==> config.mk <==
export PLATFORM = asap7
export DESIGN_NAME = trunc_level_sequencer
export DESIGN_NICKNAME = d
export VERILOG_FILES = /design/src/rtl/trunc_level_sequencer.sv
export SDC_FILE = /design/constraint.sdc
export NUM_CORES = 1
export LEC_CHECK = 0
export BUFFER_PORTS_ARGS = -buffer_cell BUFx4_ASAP7_75t_R
export CORE_UTILIZATION = 35
export CORNER = TC
export CTS_BUF_LIST = BUFx8_ASAP7_75t_R
export CTS_CLUSTER_DIAMETER = 40
export DETAILED_ROUTE_END_ITERATION = 16
export PLACE_DENSITY_LB_ADDON = 0.15
export SYNTH_ARGS = -nofsm -noshare
export SYNTH_HDL_FRONTEND = slang
export SYNTH_SLANG_ARGS = --single-unit
export TNS_END_PERCENT = 10
==> constraint.sdc <==
# times in ps, capacitances in fF
create_clock -name wb_clk_i -period 635 [get_ports wb_clk_i]
set_input_delay 0 -clock wb_clk_i [delete_from_list [all_inputs] [get_ports wb_clk_i]]
set_output_delay 0 -clock wb_clk_i [all_outputs]
set_load 10 [all_outputs]
==> src/rtl/trunc_level_sequencer.sv <==
// -----------------------------------------------------------------------------
// trunc_level_sequencer
//
// Sequences the truncation level of the approximate datapath. A level-change
// request holds new op issue, waits for in-flight ops to drain, applies the new
// select and its mask, then waits a settle window before releasing the
// datapath. Sweep mode steps the level from lo to hi, dwelling DWELL_OPS issued
// ops on each level, and pulses sweep_done_o once the top level has dwelt.
//
// Ports
//   wb_clk_i      clock
//   rst_n         asynchronous active-low reset
//   cfg_valid     level-change request
//   cfg_ready     request accepted when cfg_valid & cfg_ready (high only when idle)
//   cfg_sel       static: target level; sweep: upper level
//   cfg_lo        sweep: lower level (ignored for static requests)
//   cfg_sweep     1 = sweep request
//   op_start      one-cycle pulse per datapath op issued
//   dp_busy       datapath has ops in flight
//   hold_o        datapath must not issue ops while high
//   sel_o         applied truncation level
//   trunc_mask_o  registered mask matching sel_o
//   sel_valid_o   sel_o / trunc_mask_o stable and usable
//   sweep_done_o  one-cycle pulse when a sweep completes
// -----------------------------------------------------------------------------
module trunc_level_sequencer #(
    parameter int unsigned SETTLE_CYCLES = 2,
    parameter int unsigned DWELL_OPS     = 16,
    parameter int unsigned CNT_W         = 16
) (
    input  logic        wb_clk_i,
    input  logic        rst_n,
    input  logic        cfg_valid,
    output logic        cfg_ready,
    input  logic [3:0]  cfg_sel,
    input  logic [3:0]  cfg_lo,
    input  logic        cfg_sweep,
    input  logic        op_start,
    input  logic        dp_busy,
    output logic        hold_o,
    output logic [3:0]  sel_o,
    output logic [31:0] trunc_mask_o,
    output logic        sel_valid_o,
    output logic        sweep_done_o
);

    typedef enum logic [1:0] {
        StActive,
        StDrain,
        StSettle
    } state_e;

    localparam logic [CNT_W-1:0] SettleInit = CNT_W'(SETTLE_CYCLES);
    localparam logic [CNT_W-1:0] DwellLast  = CNT_W'(DWELL_OPS - 1);
    localparam logic [CNT_W-1:0] CntOne     = CNT_W'(1);

    // Mask width: odd k -> 2k+1 bits, even k -> 2k bits.
    function automatic logic [31:0] mask_for(input logic [3:0] k);
        logic [31:0] m;
        case (k)
            4'd0:    m = 32'h0000_0000;
            4'd1:    m = 32'h0000_0007;
            4'd2:    m = 32'h0000_000F;
            4'd3:    m = 32'h0000_007F;
            4'd4:    m = 32'h0000_00FF;
            4'd5:    m = 32'h0000_07FF;
            4'd6:    m = 32'h0000_0FFF;
            4'd7:    m = 32'h0000_7FFF;
            4'd8:    m = 32'h0000_FFFF;
            4'd9:    m = 32'h0007_FFFF;
            4'd10:   m = 32'h000F_FFFF;
            4'd11:   m = 32'h007F_FFFF;
            4'd12:   m = 32'h00FF_FFFF;
            4'd13:   m = 32'h07FF_FFFF;
            4'd14:   m = 32'h0FFF_FFFF;
            4'd15:   m = 32'h7FFF_FFFF;
            default: m = 32'h0000_0000;
        endcase
        return m;
    endfunction

    state_e             state_q, state_d;
    logic [3:0]         sel_q, sel_d;
    logic [31:0]        mask_q, mask_d;
    logic [3:0]         target_q, target_d;
    logic [3:0]         hi_q, hi_d;
    logic               sweep_q, sweep_d;
    logic [CNT_W-1:0]   dwell_q, dwell_d;
    logic [CNT_W-1:0]   settle_q, settle_d;
    logic               done_q, done_d;
    logic               hold_q, hold_d;
    logic               valid_q, valid_d;
    logic               ready_q, ready_d;

    always_comb begin
        state_d  = state_q;
        sel_d    = sel_q;
        mask_d   = mask_q;
        target_d = target_q;
        hi_d     = hi_q;
        sweep_d  = sweep_q;
        dwell_d  = dwell_q;
        settle_d = settle_q;
        done_d   = 1'b0;
        hold_d   = hold_q;
        valid_d  = valid_q;
        ready_d  = ready_q;

        case (state_q)
            StActive: begin
                // A request accepted in the same cycle as a dwell expiry takes
                // precedence and silently aborts any running sweep.
                if (cfg_valid) begin
                    dwell_d = '0;
                    if (cfg_sweep && (cfg_lo <= cfg_sel)) begin
                        // Sweeps always go through drain/settle, even if already at lo.
                        sweep_d  = 1'b1;
                        hi_d     = cfg_sel;
                        target_d = cfg_lo;
                        state_d  = StDrain;
                        hold_d   = 1'b1;
                        valid_d  = 1'b0;
                        ready_d  = 1'b0;
                    end else begin
                        sweep_d = 1'b0;
                        if (cfg_sel != sel_q) begin
                            target_d = cfg_sel;
                            state_d  = StDrain;
                            hold_d   = 1'b1;
                            valid_d  = 1'b0;
                            ready_d  = 1'b0;
                        end
                    end
                end else if (sweep_q && op_start) begin
                    if (dwell_q == DwellLast) begin
                        dwell_d = '0;
                        if (sel_q < hi_q) begin
                            target_d = sel_q + 4'd1;
                            state_d  = StDrain;
                            hold_d   = 1'b1;
                            valid_d  = 1'b0;
                            ready_d  = 1'b0;
                        end else begin
                            done_d  = 1'b1;
                            sweep_d = 1'b0;
                        end
                    end else begin
                        dwell_d = dwell_q + CntOne;
                    end
                end
            end

            StDrain: begin
                if (!dp_busy) begin
                    sel_d  = target_q;
                    mask_d = mask_for(target_q);
                    if (SETTLE_CYCLES == 0) begin
                        state_d = StActive;
                        hold_d  = 1'b0;
                        valid_d = 1'b1;
                        ready_d = 1'b1;
                    end else begin
                        state_d  = StSettle;
                        settle_d = SettleInit;
                    end
                end
            end

            StSettle: begin
                settle_d = settle_q - CntOne;
                if (settle_q <= CntOne) begin
                    state_d = StActive;
                    hold_d  = 1'b0;
                    valid_d = 1'b1;
                    ready_d = 1'b1;
                end
            end

            default: begin
                state_d = StActive;
                hold_d  = 1'b0;
                valid_d = 1'b1;
                ready_d = 1'b1;
            end
        endcase
    end

    always_ff @(posedge wb_clk_i or negedge rst_n) begin
        if (!rst_n) begin
            state_q  <= StActive;
            sel_q    <= 4'd0;
            mask_q   <= 32'd0;
            target_q <= 4'd0;
            hi_q     <= 4'd0;
            sweep_q  <= 1'b0;
            dwell_q  <= '0;
            settle_q <= '0;
            done_q   <= 1'b0;
            hold_q   <= 1'b0;
            valid_q  <= 1'b1;
            ready_q  <= 1'b1;
        end else begin
            state_q  <= state_d;
            sel_q    <= sel_d;
            mask_q   <= mask_d;
            target_q <= target_d;
            hi_q     <= hi_d;
            sweep_q  <= sweep_d;
            dwell_q  <= dwell_d;
            settle_q <= settle_d;
            done_q   <= done_d;
            hold_q   <= hold_d;
            valid_q  <= valid_d;
            ready_q  <= ready_d;
        end
    end

    assign cfg_ready    = ready_q;
    assign hold_o       = hold_q;
    assign sel_o        = sel_q;
    assign trunc_mask_o = mask_q;
    assign sel_valid_o  = valid_q;
    assign sweep_done_o = done_q;

endmodule

-- Yosys cells after proc, flatten, opt, wreduce, memory -nomap -nowiden
Memory sizes are Yosys's and may differ from the RTL's. A register that Yosys moved wholly into a read port is not among the register bits.
Index checks and enable logic that the tools add are counted.
- memories kept: 1
- flip-flop bits (word level): 82
- memory bits (read-only): 496
- bitwise gates (word level): 2
- $lt $le $gt $ge: 3
- equality and inequality tests: 12
- muxes and demuxes: 46
- reduce and logical (&&, ||, !) cells: 16
- add/subtract/negate cells: 3
- memories (name ; words ; bits a word ; read ports ; clocked after memory_dff ; write ports ; line ; text):
    (name not given) ; 16 ; 31 ; 1 ; 1 ; 0 ; 60 ; case (k)
- operators by type and width (operator ; number):
    $mux W16 ; 4
    $pmux W16 S2 ; 1
    $mux W1 ; 24
    $mux W4 ; 6
    $add A16 B1 Y16 const B ; 1
    $eq A16 B4 Y1 const B ; 1
    $le A16 B1 Y1 const B ; 1
    $mux W2 ; 8
    $sub A16 B1 Y16 const B ; 1
    $reduce_and A6 Y1 ; 2
    $ne A3 B3 Y1 const B ; 3
    $reduce_bool A2 Y1 ; 4
    $ne A2 B2 Y1 const B ; 3
    $pmux W1 S3 ; 2
    $pmux W2 S3 ; 1
    $reduce_and A2 Y1 ; 3
    $reduce_and A5 Y1 ; 1
    $add A4 B1 Y4 const B ; 1
    $le A4 B4 Y1 ; 1
    $lt A4 B4 Y1 ; 1
    $ne A4 B4 Y1 ; 1
    $ne A4 B4 Y1 const B ; 1
    $reduce_and A4 Y1 ; 1
    $ne A3 B1 Y1 const B ; 1
    other kinds (7) ; 9

-- Logic depth before layout (Yosys ltp)
Gate-level depths: netlist (run 1).
- depth after elaboration: 6
- gate-level depth with buffers: 8
- mapped depth without buffers: 6

-- Worst setup path before layout (run 1)
Ideal clock, no wire load.
- kind: register -> register
- start: register sel_q[1] (netlist: sel_o[1])
- end: register target_q[0]
- slack: 294.2 ps
- arrival time: 321.8 ps
- required time: 616.1 ps
- buffers on the path: 1
- setup time: 18.9 ps
- cell stages (with the launch flop): 8
- period minus slack after synthesis: 340.8 ps
- path through: DFFASRHQNx1 INVx1 AOI22x1 AO222x2 AO21x1 BUFx2 NAND3x1 OA21x2
- longest elaborated chain between the ends: 3
- elaborated cells between the ends (all ways): 5
- RTL lines (item ; line ; text):
    start: declaration ; 83 ; logic [3:0] sel_q, sel_d;
    start signal: assignment ; 204 ; sel_q <= sel_d;
    $lt A4 B4 Y1 or $ne A4 B4 Y1 (tied branches) ; 137, 126 ;
    $reduce_bool A2 Y1 (no source line) or $ne A3 B1 Y1 (tied branches) ; n/a ;
    $reduce_and A5 Y1 (no source line) (*) ; n/a ;
    end signal: assignment ; 206 ; target_q <= target_d;
    end: declaration ; 85 ; logic [3:0] target_q, target_d;
Every way passes the cells marked *; elsewhere a longest branch is shown, timed or not.
A chain may end at the register's enable or synchronous reset.

-- Worst setup path after layout (run 1)
- start: register dwell_q[0]
- end: register dwell_q[15]
- longest elaborated chain between the ends: 4
- elaborated cells between the ends (all ways): 5
- RTL lines (item ; line ; text):
    start: declaration ; 88 ; logic [CNT_W-1:0] dwell_q, dwell_d;
    start signal: assignment ; 209 ; dwell_q <= dwell_d;
    $add A16 B1 Y16 or $eq A16 B4 Y1 (tied branches) ; 148, 135 ;
    $mux W16 (*) ; 135 ; if (dwell_q == DwellLast) begin
    $mux W16 (*) ; 134 ; end else if (sweep_q && op_start) begin
    $mux W16 (*) ; 113 ; if (cfg_valid) begin
Every way passes the cells marked *; elsewhere a longest branch is shown, timed or not. The select of a mux whose other input is x is not followed.

==> metrics, run 1 <==
status=complete, no violations; largest family of logic cells by synthesized area=compound AO/OA/AOI/OAI gates; register area share after synthesis=45.3%; Critical Path Start=dwell_q[0]; CTS sink cnt=64; clk_skew=2.98 ps; fill count=810; DIE AREA=207 um2; Initial DRC Count=161; final wirelength=1010 um; Reg2Reg Depth=6; post-synth cell types=37; Adder-Cell Fraction of Synth Area=0%; Post-DP Area=62.0 um2; PortBufs=52; final hold vios=0; Slew @ Worst Pin=197 ps; vias=3,689; Synth Register Bits=64; clk slew on worst S/H paths=14 ps; vias in the first global route=3,419; Design Power=0.677 mW; r2r endpoint=dwell_q[15]; Sw Share=47.5%; Peak VDD IR=1.94 mV; Synth Flop Type=DFFASRHQNx1; Switch Pwr=0.322 mW; fin crit share=55.6%; CP Launch Type=flip-flop; worst path cell trace=OR4x1, OR4x1, OR3x1, OR4x1, XOR2x2, AND2x2; Layout Nets=491; Clock Latency Late Sink=53 ps; Initial Utilization=35.8%; xor and xnor area share after synthesis=3.29%; layout cell share with drive strength beyond 1=28.8%; clock power share=14.8%; reg2reg setup slack=282 ps; Congestion Overflow GR=0; synth warn=1; clock period minus worst slack=353 ps; first-pass GRT wire length=1640 um; fin. max-slew vios=0; Mean Syn Cell Area=0.144 um2; row count=45; Compound-Gate Fraction of Synth Area=21.8%; # setup viols final=0; gr usage total=6.16%; core area=150 um2; launch point of the worst reg-to-reg path=dwell_q[0]; WL/cell=1.76 um; area grow syn2layout=21.0%; maxcap violations=0; Via-to-Cell Ratio=6.45; Syn Inst Count=372; simple-gate share of the synthesized area=20.8%; clk buf depth=2; logic gate share of total power=53.8%; chip width=14.4 um; # DRC=0; crit-path most repeated cell=OR4x1; slowest CP cell=DFFASRHQNx1; CP endpoint kind=flip-flop; mapped cell area=53.6 um2; CP max FO=6; data required time of the worst path=671 ps; non-filler cells, final=572; RSZ-0062 raised after global routing=false; Hold Path Class=in2async; Inserted Diodes=0; H-tree Lvls=3; Cells after DPL=545; Max-slew headroom=38.5%; Num CTS Buffers=9; post-route design area=64.8 um2; max incr delay on CP=76 ps; Cell Pwr Density=10,400 nW/um2; Leakage=46.2 nW; area occupied by multi-input gates=24.6 um2; register share of total power=31.4%; Ports=54; DRT Pass-1 Iters=4; pin count of the biggest net entering global routing=44; register area=24.3 um2; Post-synth ARST share=100%; post-route antenna net violation count=0; kind of critical path=reg2reg; Int Pwr=0.355 mW; CP arrival=388 ps; post_cts resized=0; setup TNS=0 ps; highest clock rate=2.83 GHz; Die Y=14.4 um; gp weighted congestion=0.532; HPWL Detailed=719 um; Worst Setup EP=dwell_q[15]; CTS tree=done; clk root buf=BUFx8
==> cell families after synthesis <==
group,Yosys count
AOI/OAI and AO/OA,96
xor gates and xnor gates,11
buffers and inverters,83
DFF,64
other,2
and+or+nand+nor,116
==> power by group through the flow <==
stage	clock [mW]	combinational [mW]	sequential, mW
3_5_place_dp	0	0.365	0.216
3_3_place_gp	0	0.364	0.215
2_1_floorplan	0	0.320	0.196
5_1_grt	0.107	0.378	0.217
6_report	0.100	0.364	0.213
4_1_cts	0.103	0.367	0.214
==> worst max-delay path: cells and delay by family, from the launching register on <==
family	cells	cell delay, ps
xor+xnor	1	36
simple gates	5	223
flops	1	76
==> cells in the mapped netlist, types with 2 or more instances <==
cell	instances	area share (%)
AND3x1	22	3.6
OR3x1	16	2.6
OA21x2	12	2.3
AO21x1	24	3.9
DFFASRHQNx1	64	45
OAI21x1	13	2.8
AOI21x1	14	3.0
AO211x2	2	0.87
OR4x1	8	1.5
AO31x2	4	1.7
NOR2x1	6	0.98
AO221x1	3	0.82
NOR3x1	4	1.2
XNOR2x2	2	0.60
NAND2x1	21	3.4
XOR2x2	9	2.7
AND5x1	2	0.44
AO32x1	2	0.44
AOI22x1	3	0.82
BUFx2	33	4.5
OR5x1	2	0.44
OA211x2	10	2.2
OR2x2	7	1.1
AND4x1	14	2.7
INVx1	49	4.0
AND2x2	11	1.8
AOI211x1	5	1.6
==> cells in the final DEF (no fill, tap or decap), types with 7 or more instances in the layout <==
cell type     n
OAI21x1      13
OA21x2       12
AO21x1       24
BUFx8        10
OR3x1        16
OA211x2      10
AND3x1       22
XOR2x2        9
OR2x2         7
NAND2x1      21
OR4x1         8
TIEHIx1      64
AOI21x1      14
BUFx2        11
BUFx4        52
DFFASRHQNx1  64
AND2x2       11
AND4x1       14
INVx1        52
==> timing repair <==
| item | 4_1_cts | 5_1_grt |
|---|---|---|
| setup buffers | 0 | 0 |
| hold endpoints to repair | 70 | 1 |
| hold buffers | 10 | 1 |
==> cell type report <==
class	count	share of cell area [%]
Clock buffer	10	2.70
Clock inverter	6	0.517
Inverter	50	3.40
Multi-Input combinational cell	223	38.0
Sequential cell	64	37.4
Tap cell	90	4.05
Tie cell	65	4.38
Timing Repair Buffer	64	9.56
==> how the worst min path moves through the flow <==
stage,startpoint,to,slack (ps),cells after the start
floorplan,rst_n,cfg_ready,-27,0
global placement,rst_n,settle_q[5],38,1
detailed placement,rst_n,settle_q[5],38,1
CTS,cfg_lo[2],target_q[2],0.1,4
global route,rst_n,trunc_mask_o[29],3,4
finish,rst_n,trunc_mask_o[19],3,4
==> metal layers <==
layer,global-route usage [%],routed length [um],up-vias
M7,0,0,-
M6,0,0,0
M5,2.42,29,0
M4,1.79,50,41
M3,11.9,499,141
M2,14.2,428,2092
M1,-,-,1415
==> sequential cells by signal, summed over array words and instances (netlist names) <==
signal	count
dwell_q	16
settle_q	16
trunc_mask_o	15
hi_q	4
target_q	4
sel_o	3
state_q	2
cfg_ready	1
hold_o	1
sweep_done_o	1
sweep_q	1
==> per-stage QoR <==
stage | hold slack [ps] | utilization (%) | worst slack, ps
finish | 3.28 | 43.3 | 282
global route | 3.44 | 43.3 | 275
CTS | 0.147 | 43.3 | 284
detailed placement | 38.2 | 41.4 | 286
global placement | 38.3 | 41.4 | 289
floorplan | -26.7 | - | 294
Note: power is estimated with default switching activity, not from simulation.
==> inputs of run 2 (changes only) <==
--- a/config.mk
+++ b/config.mk
@@ -5,6 +5,7 @@
 export SDC_FILE = /design/constraint.sdc
 export NUM_CORES = 1
 export LEC_CHECK = 0
+export ABC_AREA = 1
 export BUFFER_PORTS_ARGS = -buffer_cell BUFx4_ASAP7_75t_R
 export CORE_UTILIZATION = 35
 export CORNER = TC
==> constraint.sdc (replaced) <==
# times in ps, capacitances in fF
create_clock -name wb_clk_i -period 370 [get_ports wb_clk_i]
set_input_delay 0 -clock wb_clk_i [delete_from_list [all_inputs] [get_ports wb_clk_i]]
set_output_delay 0 -clock wb_clk_i [all_outputs]
set_load 10 [all_outputs]
==> metrics, run 2 <==
vias=4,066 (+10%); Inserted Diodes=0 (unchanged); Leakage=50.5 nW (+9.4%); WL/cell=1.72 um (-2.3%); setup TNS=0 ps (unchanged); vias in the first global route=3,771 (+10%); clock period minus worst slack=306 ps (-47.2 ps); Cell Pwr Density=16,700 nW/um2 (+60%); max incr delay on CP=80 ps (+4 ps); leading post-synthesis cells by cell area=DFFASRHQNx1 (41%), NAND2x1 (9.6%), NOR2x1 (9.2%), OAI21x1 (5.7%), INVx1 (5.5%); fin crit share=82.6% (+27 points); final wirelength=1170 um (+15%); Compound-Gate Fraction of Synth Area=16.8% (-5.1 points); Post-synth ARST share=100% (unchanged); clk buf depth=2 (unchanged); postcts setup bufs=0 (unchanged); most frequent cells after synthesis=INVx1 (75), NAND2x1 (65), DFFASRHQNx1 (64); Max-slew headroom=30.2% (-8.2 points); Mean Syn Cell Area=0.128 um2 (-11%); clk_skew=3.05 ps (+0.0729 ps); Design Power=1.19 mW (+76%); worst path cell trace=NAND2x2, AOI21x1, NAND3x1, NOR2x1, NAND2x1, AND3x2; highest clock rate=3.27 GHz (+15%); clk slew on worst S/H paths=15 ps (about the same); Initial Utilization=36.0% (+0.17 points); commonest non-fill, non-tap cell in the layout=INVx1; gr usage total=6.70% (+0.53 points); Congestion Overflow GR=0 (unchanged); first-pass GRT wire length=1890 um (+15%); kind of critical path=reg2reg; gp weighted congestion=0.549 (+3.2%); Adder-Cell Fraction of Synth Area=0% (unchanged); CP arrival=341 ps (-47 ps); PortBufs=52 (unchanged); Ports=54 (unchanged); Synth Flop Type=DFFASRHQNx1; core area=164 um2 (+9.9%); Cells after DPL=648 (+19%); RSZ-0062 raised after global routing=false; fin. max-slew vios=0 (unchanged); status=complete, no violations; CP endpoint kind=flip-flop; Synth Register Bits=64 (unchanged); Syn Inst Count=464 (+25%); synth warn=1 (unchanged); final hold vios=0 (unchanged); chip width=15.0 um (+4.4%); data required time of the worst path=406 ps (-265 ps); # setup viols final=0 (unchanged); post-route antenna net violation count=0 (unchanged); wl on M2=542 um (+27%); cell taking the most area after synthesis=DFFASRHQNx1; Initial DRC Count=93 (-42%); worst hold slack=4.66 ps (+1.38 ps); DIE AREA=225 um2 (+9.0%); most frequent cells in the layout=INVx1 (75), NAND2x1 (65), DFFASRHQNx1 (64), TIEHIx1 (64), NOR2x1 (62); # DRC=0 (unchanged); layout cell share with drive strength beyond 1=20.6% (-8.2 points); largest family of logic cells by synthesized area=simple AND/OR/NAND/NOR gates; post-synth top area share=41.0% (-4.3 points); simple-gate share of the synthesized area=31.3% (+10 points); post-route design area=71.4 um2 (+10%); CP max FO=9 (+3); count leader, synth=INVx1; non-filler cells, final=676 (+18%); post-synth cell types=30 (-19%); HPWL Detailed=895 um (+24%); xor and xnor area share after synthesis=1.63% (-1.7 points); Die Y=15.0 um (+4.4%); Clock Latency Late Sink=54 ps (about the same); M3 WL=518 um (+3.8%); post_cts resized=0 (unchanged); Layout Nets=591 (+20%); Peak VDD IR=3.65 mV (+88%); pin count of the biggest net entering global routing=50 (+14%); area grow syn2layout=20.6%; clk root buf=BUFx8; CTS sink cnt=64 (unchanged); mapped cell area=59.2 um2 (+10%); Num CTS Buffers=9 (unchanged); row count=47 (+4.4%); maxcap violations=0 (unchanged); Via-to-Cell Ratio=6.01 (-6.7%); DRT Pass-1 Iters=2 (-2); register area share after synthesis=41.0% (-4.3 points); H-tree Lvls=3 (unchanged); Hold Path Class=in2async; slowest CP cell=DFFASRHQNx1; CP Launch Type=flip-flop; Post-DP Area=68.2 um2 (+10%); CTS tree=done; Slew @ Worst Pin=223 ps (+26.4 ps); M4 wire length=81 um (+62%)
==> run 2: cell types whose count changed in the layout (fill, tap and decap cells not counted), moves of 8 or more <==
cell / previous run / this run
INVx1: 52 / 75
XOR2x2: 9 / 0
OAI21x1: 13 / 29
OA211x2: 10 / 1
NOR2x1: 6 / 62
AND4x1: 14 / 2
NAND2x1: 21 / 65
OR4x1: 8 / 0
OA21x2: 12 / 4
==> run 2: report_power, final <==
group          switching, mW  leakage [nW]  internal (mW)
Sequential            0.0625          9.90          0.264
Combinational          0.442          37.6          0.237
Clock                 0.0860          3.00         0.0993
Total                  0.591          50.5          0.600
==> run 2: what timing repair did <==
action / in CTS / in global routing
hold buffers: 12 / 0
hold endpoints to repair: 68 / 0
endpoints found under the setup margin: 0 / 0
==> run 2: logic make-up after synthesis <==
logic type / after synthesis
other: 2
and+or+nand+nor: 197
buffers and inverters: 105
DFF: 64
xor gates and xnor gates: 6
AOI/OAI and AO/OA: 90
==> run 2: final timing paths <==
check                                 from               to  slack (ps)  depth (start not counted)
worst min-delay path                 rst_n        cfg_ready           5                          5
max in group asynchronous            rst_n  trunc_mask_o[2]         242                          6
worst min register to register     sweep_q          sweep_q          57                          1
min in group wb_clk_i              dp_busy       state_q[0]           5                          4
worst max-delay path            state_q[0]       dwell_q[8]          64                          6
worst max register to register  state_q[0]       dwell_q[8]          64                          6
==> run 2: final cells by class <==
| cell class | instances | area [um2] |
|---|---|---|
| multi-input combinational | 293 | 29.4 |
| sequential | 64 | 24.3 |
| fill | 872 | 93.1 |
| inverter | 79 | 3.54 |
| clock buffer | 10 | 1.75 |
| tap | 94 | 2.74 |
| tie | 65 | 2.84 |
| clock inverter | 6 | 0.525 |
| timing repair buffer | 65 | 6.33 |
==> run 2: critical path, delay by kind of cell (launching register included) <==
family / cells / cell delay (ps)
and+or+nand+nor: 5 / 158
DFF: 1 / 80
AOI/OAI and AO/OA: 1 / 46
==> run 2: metrics by stage <==
step	utilization (%)	setup slack [ps]
floorplan	-	71.8
global placement	41.5	71.0
detailed placement	41.5	65.7
CTS	43.4	64.7
global route	43.4	53.0
finish	43.4	64.3
==> run 2: per-layer routing <==
layer	vias up	share of wire, %	global-route usage [%]
M3	157	44	11.9
M1	1613	-	-
M7	-	0	0
M6	0	0	0
M5	0	2.0	1.99
M4	25	7.0	2.31
M2	2271	47	16.7
==> inputs of run 3 (changes only) <==
==> constraint.sdc (replaced) <==
# times in ps, capacitances in fF
create_clock -name wb_clk_i -period 279 [get_ports wb_clk_i]
set_input_delay 0 -clock wb_clk_i [delete_from_list [all_inputs] [get_ports wb_clk_i]]
set_output_delay 0 -clock wb_clk_i [all_outputs]
set_load 10 [all_outputs]
==> metrics, run 3 (same netlist as run 2, synthesis figures left out) <==
final wirelength=1190 um (+1.8%); row count=47 (unchanged); gr usage total=6.68% (-0.015 points); Reg2Reg Depth=7 (+1); CP endpoint kind=flip-flop; CTS sink cnt=64 (unchanged); PortBufs=52 (unchanged); DIE AREA=225 um2 (unchanged); M4 Resource Use GR=2.31% (unchanged); Initial Utilization=36.0% (unchanged); Hold Path Class=in2reg; chip width=15.0 um (unchanged); CP max FO=5 (-4); CTS tree=done; CP arrival=303 ps (-38 ps); Inserted Diodes=0 (unchanged); Clock Latency Late Sink=54 ps (about the same); worst path cell trace=INVx1, NAND2x1, NOR2x1, INVx1, NOR2x1, AND2x2, OAI21x1; M2 Track Usage GR=16.0% (-0.78 points); pin count of the biggest net entering global routing=37 (-26%); clk root buf=BUFx8; DRT Pass-1 Iters=3 (+1); Ports=54 (unchanged); Die Y=15.0 um (unchanged); fin crit share=96.0% (+13 points); most used routing layer=M2; commonest non-fill, non-tap cell in the layout=INVx1; Initial DRC Count=65 (-30%); Max-slew headroom=47.9% (+18 points); final hold vios=0 (unchanged); max incr delay on CP=72 ps (-8 ps); # setup viols final=0 (unchanged); clk buf depth=2 (unchanged); kind of cell adding the most delay to the critical path=simple AND/OR/NAND/NOR gates; Leakage=53.8 nW (+6.5%); gp weighted congestion=0.557 (+1.5%); HPWL Detailed=928 um (+3.7%); post-route antenna net violation count=0 (unchanged); Layout Utilization=44.5% (+1.1 points); area grow syn2layout=23.8%; layout cell share with drive strength beyond 1=23.3% (+2.7 points); Bufs and invs on worst path=2 (+2); Layout Nets=609 (+3.0%); post-route design area=73.2 um2 (+2.6%); most frequent cells in the layout=INVx1 (74), NAND2x1 (64), DFFASRHQNx1 (64), TIEHIx1 (64), NOR2x1 (62); Congestion Overflow GR=0 (unchanged); Slew @ Worst Pin=167 ps (-56.5 ps); CP Launch Type=flip-flop; Peak VDD IR=4.23 mV (+16%); kind of critical path=reg2reg; Via-to-Cell Ratio=6.06 (+0.74%); Num CTS Buffers=9 (unchanged); fin. max-slew vios=0 (unchanged); clk slew on worst S/H paths=15 ps (about the same); Post-DP Area=70.0 um2 (+2.5%); core area=164 um2 (unchanged); clock period minus worst slack=268 ps (-37.9 ps); highest clock rate=3.73 GHz (+14%); vias in the first global route=3,920 (+4.0%); H-tree Lvls=3 (unchanged); WL/cell=1.71 um (-0.84%); GRT M3 Usage=12.8% (+0.87 points); # DRC=0 (unchanged); RSZ-0062 raised after global routing=false; critical path depth=7 (+1); setup TNS=0 ps (unchanged); status=complete, no violations; hold path cells=4; clk_skew=3.28 ps (+0.230 ps); Cell Pwr Density=22,400 nW/um2 (+34%); fill count=865 (-0.80%); vias=4,205 (+3.4%); first-pass GRT wire length=1940 um (+2.2%); slowest CP cell=DFFASRHQNx1; data required time of the worst path=314 ps (-91 ps); maxcap violations=0 (unchanged)
[run 3: area by class of cell]
type	count	area, um2	share of cell area [%]
Timing Repair Buffer	83	7.99	10.9
Multi-Input combinational cell	293	29.4	40.2
Clock inverter	4	0.321	0.438
Tie cell	65	2.84	3.88
Inverter	79	3.56	4.86
Clock buffer	12	2.10	2.87
Sequential cell	64	24.3	33.1
Tap cell	94	2.74	3.74
[run 3: timing repair]
item	CTS	global route
hold buffers	10	0
endpoints found under the hold margin	68	0
setup buffers	0	1
setup endpoints to repair	0	2
gates resized for setup	0	1
[run 3: per-stage QoR]
stage	total power [mW]	hold WS [ps]	cells	setup WS [ps]
3_5_place_dp	1.39	36.7	667	7.81
5_1_grt	1.70	3.30	694	2.53
4_1_cts	1.65	1.88	693	8.09
6_report	1.64	2.92	694	11.2
2_1_floorplan	1.19	-26.7	527	-1.64
3_3_place_gp	1.38	36.8	667	11.2
[run 3: per-layer routing]
| layer | routed length (um) | share of wire [%] |
|---|---|---|
| M2 | 519 | 44 |
| M3 | 559 | 47 |
| M4 | 87 | 7.3 |
| M5 | 19 | 1.6 |
| M6 | 0 | 0 |
| M7 | 0 | 0 |
[run 3: power by group]
group / leakage (nW) / internal [mW] / switching, mW
Clock: 3.22 / 0.151 / 0.107
Sequential: 9.90 / 0.350 / 0.0714
Combinational: 40.7 / 0.352 / 0.610
[run 3: final timing paths]
kind / from / to / slack, ps
worst max-delay path: state_q[1] / settle_q[11] / 11
worst min-delay path: dp_busy / state_q[0] / 3
worst max register to register: state_q[1] / settle_q[11] / 11
worst min register to register: hold_o / hold_o / 58
max in group asynchronous: rst_n / dwell_q[1] / 158
min in group asynchronous: rst_n / settle_q[7] / 5
[run 3: tightest hold or removal path: stages]
cell and delay (ps):
BUFx2 15, BUFx4 24, INVx2 18, OAI21x1 12
